### config.mk
export PLATFORM = ihp-sg13g2
export DESIGN_NAME = fir_i2s_tx
export DESIGN_NICKNAME = d
export VERILOG_FILES = /design/src/rtl/fir_audio_pkg.sv /design/src/rtl/fir_i2s_fifo.sv /design/src/rtl/fir_i2s_tx.sv
export SDC_FILE = /design/constraint.sdc
export NUM_CORES = 1
export LEC_CHECK = 0
export ABC_AREA = 1
export BUFFER_PORTS_ARGS = -buffer_cell sg13g2_buf_2
export CORE_ASPECT_RATIO = 0.9
export CORE_MARGIN = 25
export CORE_UTILIZATION = 55
export CTS_BUF_LIST = sg13g2_buf_8
export DETAILED_ROUTE_END_ITERATION = 7
export GPL_ROUTABILITY_DRIVEN = 0
export PLACE_DENSITY = 0.76
export SLEW_MARGIN = 20
export SYNTH_ARGS = -nofsm -noshare
export SYNTH_HDL_FRONTEND = slang
export SYNTH_SLANG_ARGS = --single-unit
export TNS_END_PERCENT = 50
### constraint.sdc
create_clock -name clk -period 1.6 [get_ports clk]
set_input_delay 0 -clock clk [delete_from_list [all_inputs] [get_ports clk]]
set_output_delay 0 -clock clk [all_outputs]
set_load 0.02 [all_outputs]
### src/rtl/fir_audio_pkg.sv
// fir_audio_pkg: shared constants, sample type and I2S transmitter state encoding
package fir_audio_pkg;
   localparam int SAMPLE_W = 24;
   localparam int SLOT_W   = 32;
   typedef logic signed [SAMPLE_W-1:0] sample_t;
   typedef enum logic {IDLE, RUN} i2s_state_t;
endpackage

### src/rtl/fir_i2s_fifo.sv
// fir_i2s_fifo: 2-entry synchronous FIFO buffering FIR samples ahead of the I2S serializer
module fir_i2s_fifo
   import fir_audio_pkg::*;
#(
   parameter int W = SAMPLE_W
) (
   input  logic         clk,
   input  logic         reset,
   input  logic         wr_en,
   input  logic [W-1:0] wr_data,
   input  logic         rd_en,
   output logic [W-1:0] rd_data,
   output logic         full,
   output logic         empty
);
   logic [W-1:0] r_mem [2];
   logic         r_wp;
   logic         r_rp;
   logic [1:0]   r_cnt;
   logic         w_wr;
   logic         w_rd;

   assign full    = (r_cnt == 2'd2);
   assign empty   = (r_cnt == 2'd0);
   assign w_wr    = wr_en && !full;
   assign w_rd    = rd_en && !empty;
   assign rd_data = r_mem[r_rp];

   // pointer/occupancy update; a pop of an empty FIFO is ignored, a full FIFO refuses writes
   always_ff @(posedge clk) begin
      if (reset) begin
         r_wp  <= 1'b0;
         r_rp  <= 1'b0;
         r_cnt <= 2'd0;
      end else begin
         if (w_wr) begin
            r_mem[r_wp] <= wr_data;
            r_wp        <= ~r_wp;
         end
         if (w_rd) r_rp <= ~r_rp;
         r_cnt <= r_cnt + 2'(w_wr) - 2'(w_rd);
      end
   end
endmodule

### src/rtl/fir_i2s_tx.sv
// fir_i2s_tx: FIR output to I2S DAC link; mono sample sent in both slots.
// Build option FIR_I2S_ZERO_FILL_EN: underrun frames carry silence instead of the last sample.
module fir_i2s_tx #(
   parameter int DATA_W   = fir_audio_pkg::SAMPLE_W,
   parameter int SLOT_W   = fir_audio_pkg::SLOT_W,
   parameter int BCLK_DIV = 4
) (
   input  logic              clk,
   input  logic              reset,
   input  logic [DATA_W-1:0] sample_in,
   input  logic              sample_valid,
   output logic              sample_ready,
   output logic              bclk,
   output logic              lrck,
   output logic              sdata,
   output logic              underrun
);
   import fir_audio_pkg::*;

   localparam int DIV_W = (BCLK_DIV > 1) ? $clog2(BCLK_DIV) : 1;
   localparam int BIT_W = $clog2(2 * SLOT_W);
   localparam logic [DIV_W-1:0] DIV_LAST = DIV_W'(BCLK_DIV - 1);
   localparam logic [BIT_W-1:0] BIT_LAST = BIT_W'(2 * SLOT_W - 1);
   localparam logic [BIT_W-1:0] SLOT_B   = BIT_W'(SLOT_W);

   i2s_state_t        r_state;
   i2s_state_t        w_state_nxt;
   logic [DIV_W-1:0]  r_div;
   logic [BIT_W-1:0]  r_bit;
   logic [BIT_W-1:0]  w_bit_nxt;
   logic [BIT_W-1:0]  w_pos;
   logic [DATA_W-1:0] r_word;
   logic [DATA_W-1:0] r_last;
   logic [DATA_W-1:0] w_fill;
   logic [DATA_W-1:0] w_rd_data;
   logic [DATA_W:0]   w_shl;
   logic              r_bclk;
   logic              r_lrck;
   logic              r_sdata;
   logic              r_underrun;
   logic              r_started;
   logic              w_full;
   logic              w_empty;
   logic              w_wr;
   logic              w_wrap;
   logic              w_fall;
   logic              w_bit_wrap;
   logic              w_frame;

   fir_i2s_fifo #(.W(DATA_W)) u_fifo (
      .clk     (clk),
      .reset   (reset),
      .wr_en   (w_wr),
      .wr_data (sample_in),
      .rd_en   (w_frame),
      .rd_data (w_rd_data),
      .full    (w_full),
      .empty   (w_empty)
   );

`ifdef FIR_I2S_ZERO_FILL_EN
   assign w_fill = '0;
`else
   assign w_fill = r_last;
`endif

   assign w_wr         = sample_valid && !w_full;
   assign sample_ready = !w_full;
   assign bclk         = r_bclk;
   assign lrck         = r_lrck;
   assign sdata        = r_sdata;
   assign underrun     = r_underrun;

   // the very first fall event after leaving IDLE opens frame 0 without advancing the counter
   assign w_wrap     = (r_state == RUN) && (r_div == DIV_LAST);
   assign w_fall     = w_wrap && r_bclk;
   assign w_bit_wrap = !r_started || (r_bit == BIT_LAST);
   assign w_bit_nxt  = w_bit_wrap ? '0 : r_bit + 1'b1;
   assign w_frame    = w_fall && w_bit_wrap;
   assign w_pos      = (w_bit_nxt >= SLOT_B) ? w_bit_nxt - SLOT_B : w_bit_nxt;
   // position p selects word[DATA_W-p]; p=0 and p>DATA_W fall onto zero padding
   assign w_shl      = {1'b0, r_word} << w_pos;

   // state register
   always_ff @(posedge clk) begin
      if (reset) r_state <= IDLE;
      else       r_state <= w_state_nxt;
   end

   // leave IDLE once a sample is buffered; RUN is only left through reset
   always_comb begin
      w_state_nxt = (r_state == IDLE && !w_empty) ? RUN : r_state;
   end

   // bclk divider, frozen at zero while IDLE
   always_ff @(posedge clk) begin
      if (reset) begin
         r_div  <= '0;
         r_bclk <= 1'b0;
      end else if (r_state == RUN) begin
         r_div  <= w_wrap ? '0 : r_div + 1'b1;
         r_bclk <= r_bclk ^ w_wrap;
      end
   end

   // bit counter, word select, serial data and frame-start word load, all on fall events
   always_ff @(posedge clk) begin
      if (reset) begin
         r_bit      <= '0;
         r_started  <= 1'b0;
         r_lrck     <= 1'b0;
         r_sdata    <= 1'b0;
         r_underrun <= 1'b0;
         r_word     <= '0;
         r_last     <= '0;
      end else begin
         r_underrun <= w_frame && w_empty;
         if (w_fall) begin
            r_bit     <= w_bit_nxt;
            r_started <= 1'b1;
            r_lrck    <= (w_bit_nxt >= SLOT_B);
            r_sdata   <= w_shl[DATA_W];
         end
         if (w_frame) begin
            r_word <= w_empty ? w_fill : w_rd_data;
            if (!w_empty) r_last <= w_rd_data;
         end
      end
   end
endmodule

==> results of run 1 <==
[cell families (layout without fill, tap and decap cells)]
| kind of cell | count (synthesis) | in the layout | share of synthesized area |
|---|---|---|---|
| compound gates | 141 | 141 | 0.168 |
| xor+xnor | 3 | 3 | 0.00571 |
| buf+inv | 83 | 187 | 0.0766 |
| flops | 89 | 89 | 0.571 |
| other cells | 1 | 89 | 0.000951 |
| simple gates | 162 | 162 | 0.178 |
[critical path, delay by kind of cell (launching register included)]
kind                   cells  cell delay [ns]
buffers and inverters      2             0.19
AND/OR/NAND/NOR           10             0.79
AO/OA/AOI/OAI              2             0.18
flip-flops                 1             0.21
[power groups by stage]
| stage | clock [mW] | combinational, mW | sequential [mW] |
|---|---|---|---|
| floorplan | 0 | 0.290 | 3.53 |
| global placement | 0 | 0.369 | 3.55 |
| detailed placement | 0 | 0.386 | 3.57 |
| CTS | 1.37 | 0.427 | 3.54 |
| global route | 1.45 | 0.498 | 3.56 |
| finish | 1.34 | 0.430 | 3.54 |
[final cells by class]
class	count	area (um2)
multi-input combinational	306	2690
tie	89	646
clock buffer	17	401
inverter	54	298
clock inverter	7	38.1
timing repair buffer	109	1160
sequential	89	4360
fill	660	3930
[layer usage]
metal | vias to the layer above | wire (um)
Metal1 | 1933 | -
Metal4 | 4 | 494
Metal3 | 90 | 5180
Metal5 | - | 7
Metal2 | 1506 | 7340
[repair_timing]
item                                    in CTS  in global routing
gates resized for setup                      0                  9
endpoints found under the setup margin       0                 24
endpoints found under the hold margin       52                  0
hold buffers                                25                  0
setup buffers                                0                  7
[placed cells by master, fill, tap and decap left out, drive strengths merged]
cell	count
xor2	2
buf	101
dfrbpq	89
tiehi	89
xnor2	1
dlygate4sd3	25
and3	1
nand2b	11
nand3	18
o21ai	83
nor2b	28
and2	1
nor2	19
a21oi	58
inv	61
nor3	8
nand2	67
nand4	9
[sequential cells by signal (all words and copies together) (netlist names)]
signal        count
r_state           1
r_div             2
sdata             1
u_fifo.r_cnt      2
u_fifo.r_rp       1
u_fifo.r_mem     48
bclk              1
u_fifo.r_wp       1
underrun          1
r_started         1
r_word           24
r_bit             6
[worst max path at each step]
stage / from / to / slack, ns / cells past startpoint
after global placement: r_bit[1] / sdata / 0.17 / 14
final: r_bit[1] / sdata / 0.11 / 14
after floorplan: r_bit[1] / sdata / 0.29 / 15
after CTS: r_bit[1] / r_word[20] / 0.07 / 12
after detailed placement: r_bit[1] / r_word[20] / 0.09 / 12
after global routing: r_bit[1] / r_word[16] / -0.03 / 13
[through the flow]
step | TNS (ns) | total power, mW | hold WS [ns]
after floorplan | 0 | 3.82 | 0.124
after global placement | 0 | 3.92 | 0.157
after detailed placement | 0 | 3.95 | 0.163
after CTS | 0 | 5.34 | 0.00678
after global routing | -0.0436 | 5.51 | 0.0346
final | 0 | 5.31 | 0.0154
==> flow_summary.json, run 1 <==
{
  "gr-usage-metal2": 0.170,
  "yosys.area.top_type_share": 0.571,
  "setup_viol": 0,
  "grt_pass1_vias": 3638,
  "metal3_usage": 0.0983,
  "slowest_stage": "dfrbpq_2",
  "crit_path_frequent_cell": "nand2_1",
  "num_io_pins": 32,
  "num_antenna_cells": 0,
  "hp-class": "in -> reg",
  "dieArea_mm2": 0.0282,
  "worst_pin_slew_ns": 0.295,
  "synth_common_cells": "dfrbpq_1 (89), o21ai_1 (83), nand2_1 (66), a21oi_1 (58), inv_1 (52)",
  "crit_type": "reg -> reg",
  "wl_um": 13000,
  "utilization": 0.709,
  "path_cells": "nand2_2 > nor3_2 > nand3_1 > buf_1 > nand3_1 > inv_2 > o21ai_1 > a21oi_1 > nor2_1 > nand2_1 > nand2_1 > nand2_1 > nor2_1 > nor2b_1",
  "drc": 0,
  "dp_slack_ns": 0.0891,
  "fmax_mhz": 671,
  "final_antenna_net_count": 0,
  "sw_frac_of_total": 0.167,
  "clock_sinks": 89,
  "busiest_layer": "Metal2",
  "power_density_mw_per_mm2": 554,
  "netlist_instances": 479,
  "reg2reg_from": "r_bit[1]",
  "grt.total_usage": 0.0653,
  "grtUsagemetal4": 0.00127,
  "ys_warn_count": 1,
  "hold_start": "sample_valid",
  "final-hold-violation-count": 0,
  "port_buffers": 31,
  "drt-initial-drc-count": 274,
  "stdcell_count": 671,
  "num_vias": 3533,
  "grt_max_degree": 17,
  "grt_pass1_wl_um": 21600,
  "p_comb_frac": 0.081,
  "ctsRootBufferMaster": "buf_8",
  "placedCellCount": 615,
  "synth_area_leader_cell": "dfrbpq_1",
  "h-tree-depth": 4,
  "path_max_fanout": 6,
  "arrival_ns": 1.61,
  "synth_cell_types": 24,
  "cts_tree": "done",
  "ir_drop_mv": 9.74,
  "wl_per_cell_um": 19.4,
  "clock_path_buffers": 2,
  "cap_viol_max_count": 0,
  "r2r-end": "sdata",
  "layout_setup_ws_ns": 0.110,
  "nWellTaps": 0,
  "stdcell_area_mm2": 0.00959,
  "avgSynthCellArea_um2": 15.9,
  "ys_ff_latch": 89,
  "slew_headroom": 0.882,
  "maxSlewViolCount": 0,
  "coreArea_mm2": 0.0135,
  "ys_top_cells_by_area": "dfrbpq_1 (57%), o21ai_1 (9.9%), a21oi_1 (6.9%)",
  "dpl.hpwl_um": 9610,
  "numCtsBuffers": 17,
  "placed_cell_area_mm2": 0.00867,
  "synth.most_common_cell": "dfrbpq_1",
  "num_rows": 29,
  "dr.pass1.iters": 4,
  "start_kind": "flop",
  "p_clk_frac": 0.253,
  "total_leakage_power_nw": 297,
  "fp.dieW_um": 174,
  "layout.nets": 693,
  "drive_above_1_share": 0.107,
  "clock_latency_ns": 0.23,
  "p_seq_frac": 0.666,
  "status": "complete, but fails checks",
  "grt-ovfl-total": 0,
  "whs_path_depth": 4,
  "drv_fanout": 1,
  "power_switching_mw": 0.888,
  "antenna_found_initial": 0,
  "fin_crit_sh": 0.932,
  "worstSetupEndpointType": "flop",
  "vias_per_cell": 5.27,
  "synth_flop_cell": "dfrbpq_1",
  "seq_area_frac_synth": 0.571,
  "area_growth_pct": 25.7,
  "finClkSkew_ns": 0.00656,
  "reg2reg_slack_ns": 0.11,
  "netlist_area_mm2": 0.00763,
  "cp.required_ns": 1.72,
  "layout_min_cycle_time_ns": 1.49,
  "whs_endpoint": "u_fifo.r_cnt[0]",
  "cts.clk_slew.worst_paths_ns": 0.03,
  "cellInternalPower_mw": 4.42,
  "start_util": 0.564,
  "violations": "max-fanout violations",
  "critPathMaxStageDelay_ns": 0.21,
  "fp.dieH_um": 162,
  "worst-r2r-cell-count": 14
}
Power figures use the tool's default switching activity.
==> inputs of run 2 (changes only) <==
- clock period: 1.6 -> 1.5 ns (I/O delays scaled with it)
==> run 2 against run 1 <==
The flow still finishes with violations (max-fanout violations). Maximum frequency up 0.27%. Sequential cell count stayed put. First-iteration DRC count up 2.2%. Register-to-register slack got worse by 0.096 ns. Critical path depth fell by 1. Worst setup slack got worse by 0.096 ns. Sequential power rose by 6.5%. Sequential share of layout area shrank 0.45 points. Final area increased by 1.0%. Worst hold slack gained 0.048 ns. Wire length grew 3.1%. Largest cell class unchanged. Largest power group unchanged.
==> flow_summary.json, run 2 (synthesized netlist as in run 1, its figures left out) <==
{
  "status": "complete, but fails checks",
  "violations": "max-fanout violations",
  "grt_pass1_vias": 3626,
  "placed_cell_area_mm2": 0.00869,
  "worst_pin_slew_ns": 0.205,
  "final-hold-violation-count": 0,
  "dr.pass1.iters": 4,
  "grt_max_degree": 17,
  "num_vias": 3570,
  "start_util": 0.564,
  "arrival_ns": 1.58,
  "fp.dieH_um": 162,
  "cp.required_ns": 1.60,
  "ctsRootBufferMaster": "buf_8",
  "slowest_stage": "dfrbpq_2",
  "crit_type": "reg -> reg",
  "antenna_found_initial": 0,
  "largest_reg_flops": 48,
  "total_leakage_power_nw": 293,
  "vias_per_cell": 5.23,
  "hold_start": "sample_valid",
  "final_antenna_net_count": 0,
  "cts.clk_slew.worst_paths_ns": 0.03,
  "cp_top_family": "simple AND/OR/NAND/NOR gates",
  "maxSlewViolCount": 0,
  "area_growth_pct": 26.9,
  "coreArea_mm2": 0.0135,
  "dieArea_mm2": 0.0282,
  "wl_metal2_um": 7890,
  "power_mw": 5.66,
  "layout_min_cycle_time_ns": 1.49,
  "grt.total_usage": 0.0666,
  "mostFrequentLayoutCells": "tiehi (89), dfrbpq_1 (87), o21ai_1 (83)",
  "drv_fanout": 1,
  "start_kind": "flop",
  "num_antenna_cells": 0,
  "port_buffers": 31,
  "fp.dieW_um": 174,
  "nWellTaps": 0,
  "crit_buf_inv": 5,
  "worstSetupEndpointType": "flop",
  "clock_path_buffers": 2,
  "drc": 0,
  "stdcell_count": 682,
  "mostFrequentLayoutCell": "tiehi",
  "slew_headroom": 0.918,
  "hp-class": "in -> reg",
  "cts_tree": "done",
  "num_rows": 29,
  "reg2reg_from": "r_bit[0]",
  "power_density_mw_per_mm2": 585,
  "path_max_fanout": 8,
  "cp.depth": 13,
  "whs_endpoint": "u_fifo.r_cnt[0]",
  "largestRegisters": "u_fifo.r_mem: 48 flops, r_word: 24 flops, r_bit: 6 flops",
  "setup_viol": 0,
  "grt_pass1_wl_um": 21800,
  "wl_per_cell_um": 19.7,
  "grt-ovfl-total": 0,
  "wl_metal3_um": 5070,
  "clock_sinks": 89,
  "cap_viol_max_count": 0,
  "fin_crit_sh": 0.991,
  "num_io_pins": 32,
  "whs_path_depth": 4,
  "layout.nets": 704,
  "rsz0062_at_grt": "true",
  "wl_metal4_um": 461,
  "stdcell_area_mm2": 0.00969,
  "numCtsBuffers": 17,
  "ir_drop_mv": 8.23,
  "fmax_mhz": 673,
  "r2r-end": "r_word[14]",
  "finClkSkew_ns": 0.00435,
  "path_cells": "nand2_2 > nor3_2 > nand3_1 > buf_4 > nand2_2 > inv_1 > nor2_2 > inv_1 > nor2_2 > buf_4 > buf_8 > o21ai_1 > a21oi_1",
  "clock_latency_ns": 0.23,
  "dpl.hpwl_um": 10100,
  "drt-initial-drc-count": 280,
  "regMostFlops": "u_fifo.r_mem",
  "placedCellCount": 623,
  "drive_above_1_share": 0.113,
  "critPathMaxStageDelay_ns": 0.19,
  "reg2reg_slack_ns": 0.01,
  "worst-r2r-cell-count": 13,
  "wl_um": 13400,
  "h-tree-depth": 4
}
-- run 2: cell types whose count changed in the layout (fill, tap and decap cells not counted) --
cell,delta
buf_2,-2
a21oi_2,+2
nor2_2,+2
a21oi_1,-2
inv_1,-2
inv_2,+2
buf_8,-1
nor2_1,-2
buf_4,+2
buf_1,+12
-- run 2: stage by stage --
step                hold slack, ns  utilization  setup WS, ns  setup TNS (ns)
floorplan                    0.124            -         0.194               0
global placement             0.127        0.642        0.0299               0
detailed placement           0.132        0.642       -0.0509         -0.0509
CTS                         0.0443        0.708    -0.0000896       -0.000172
global route                0.0685        0.716       -0.0531          -0.484
finish                      0.0632        0.716        0.0135               0
-- run 2: layout make-up --
class	count	area, um2
Inverter	54	301
Clock inverter	7	38.1
Timing Repair Buffer	120	1230
Multi-Input combinational cell	306	2700
Fill cell	651	3840
Tie cell	89	646
Clock buffer	17	401
Sequential cell	89	4360
-- run 2: report_power, final --
part / internal (mW) / switching [mW] / total (mW)
Clock: 0.839 / 0.590 / 1.43
Combinational: 0.219 / 0.242 / 0.460
Sequential: 3.66 / 0.111 / 3.77
Total: 4.72 / 0.943 / 5.66
-- run 2: worst reg2reg max path, stage delays in order, from the launching register on --
cell and delay, ns:
dfrbpq_2 0.19, nand2_2 0.08, nor3_2 0.14, nand3_1 0.12, buf_4 0.11, nand2_2 0.04, inv_1 0.06, nor2_2 0.08
inv_1 0.06, nor2_2 0.08, buf_4 0.14, buf_8 0.09, o21ai_1 0.08, a21oi_1 0.09
-- run 2: worst max path at each step --
| stage | end | slack, ns | from |
|---|---|---|---|
| after floorplan | sdata | 0.19 | r_bit[1] |
| after global placement | sdata | 0.03 | r_bit[1] |
| after detailed placement | sdata | -0.05 | r_bit[0] |
| after CTS | sdata | -0.00009 | r_bit[1] |
| after global routing | r_word[14] | -0.05 | r_bit[0] |
| final | r_word[14] | 0.01 | r_bit[0] |
-- run 2: layer usage --
metal   vias up  share of wire  GRT usage
Metal5        -              0          0
Metal4        0          0.034    0.00175
Metal3       92           0.38     0.0938
Metal2     1524           0.59      0.181
Metal1     1954              -          -
-- run 2: repair_timing --
item / in CTS / in global routing
gates resized for setup: 6 / 13
setup endpoints to repair: 3 / 25
setup buffers: 2 / 8
pin swaps: 1 / 3
endpoints found under the hold margin: 50 / 0
hold buffers: 25 / 0
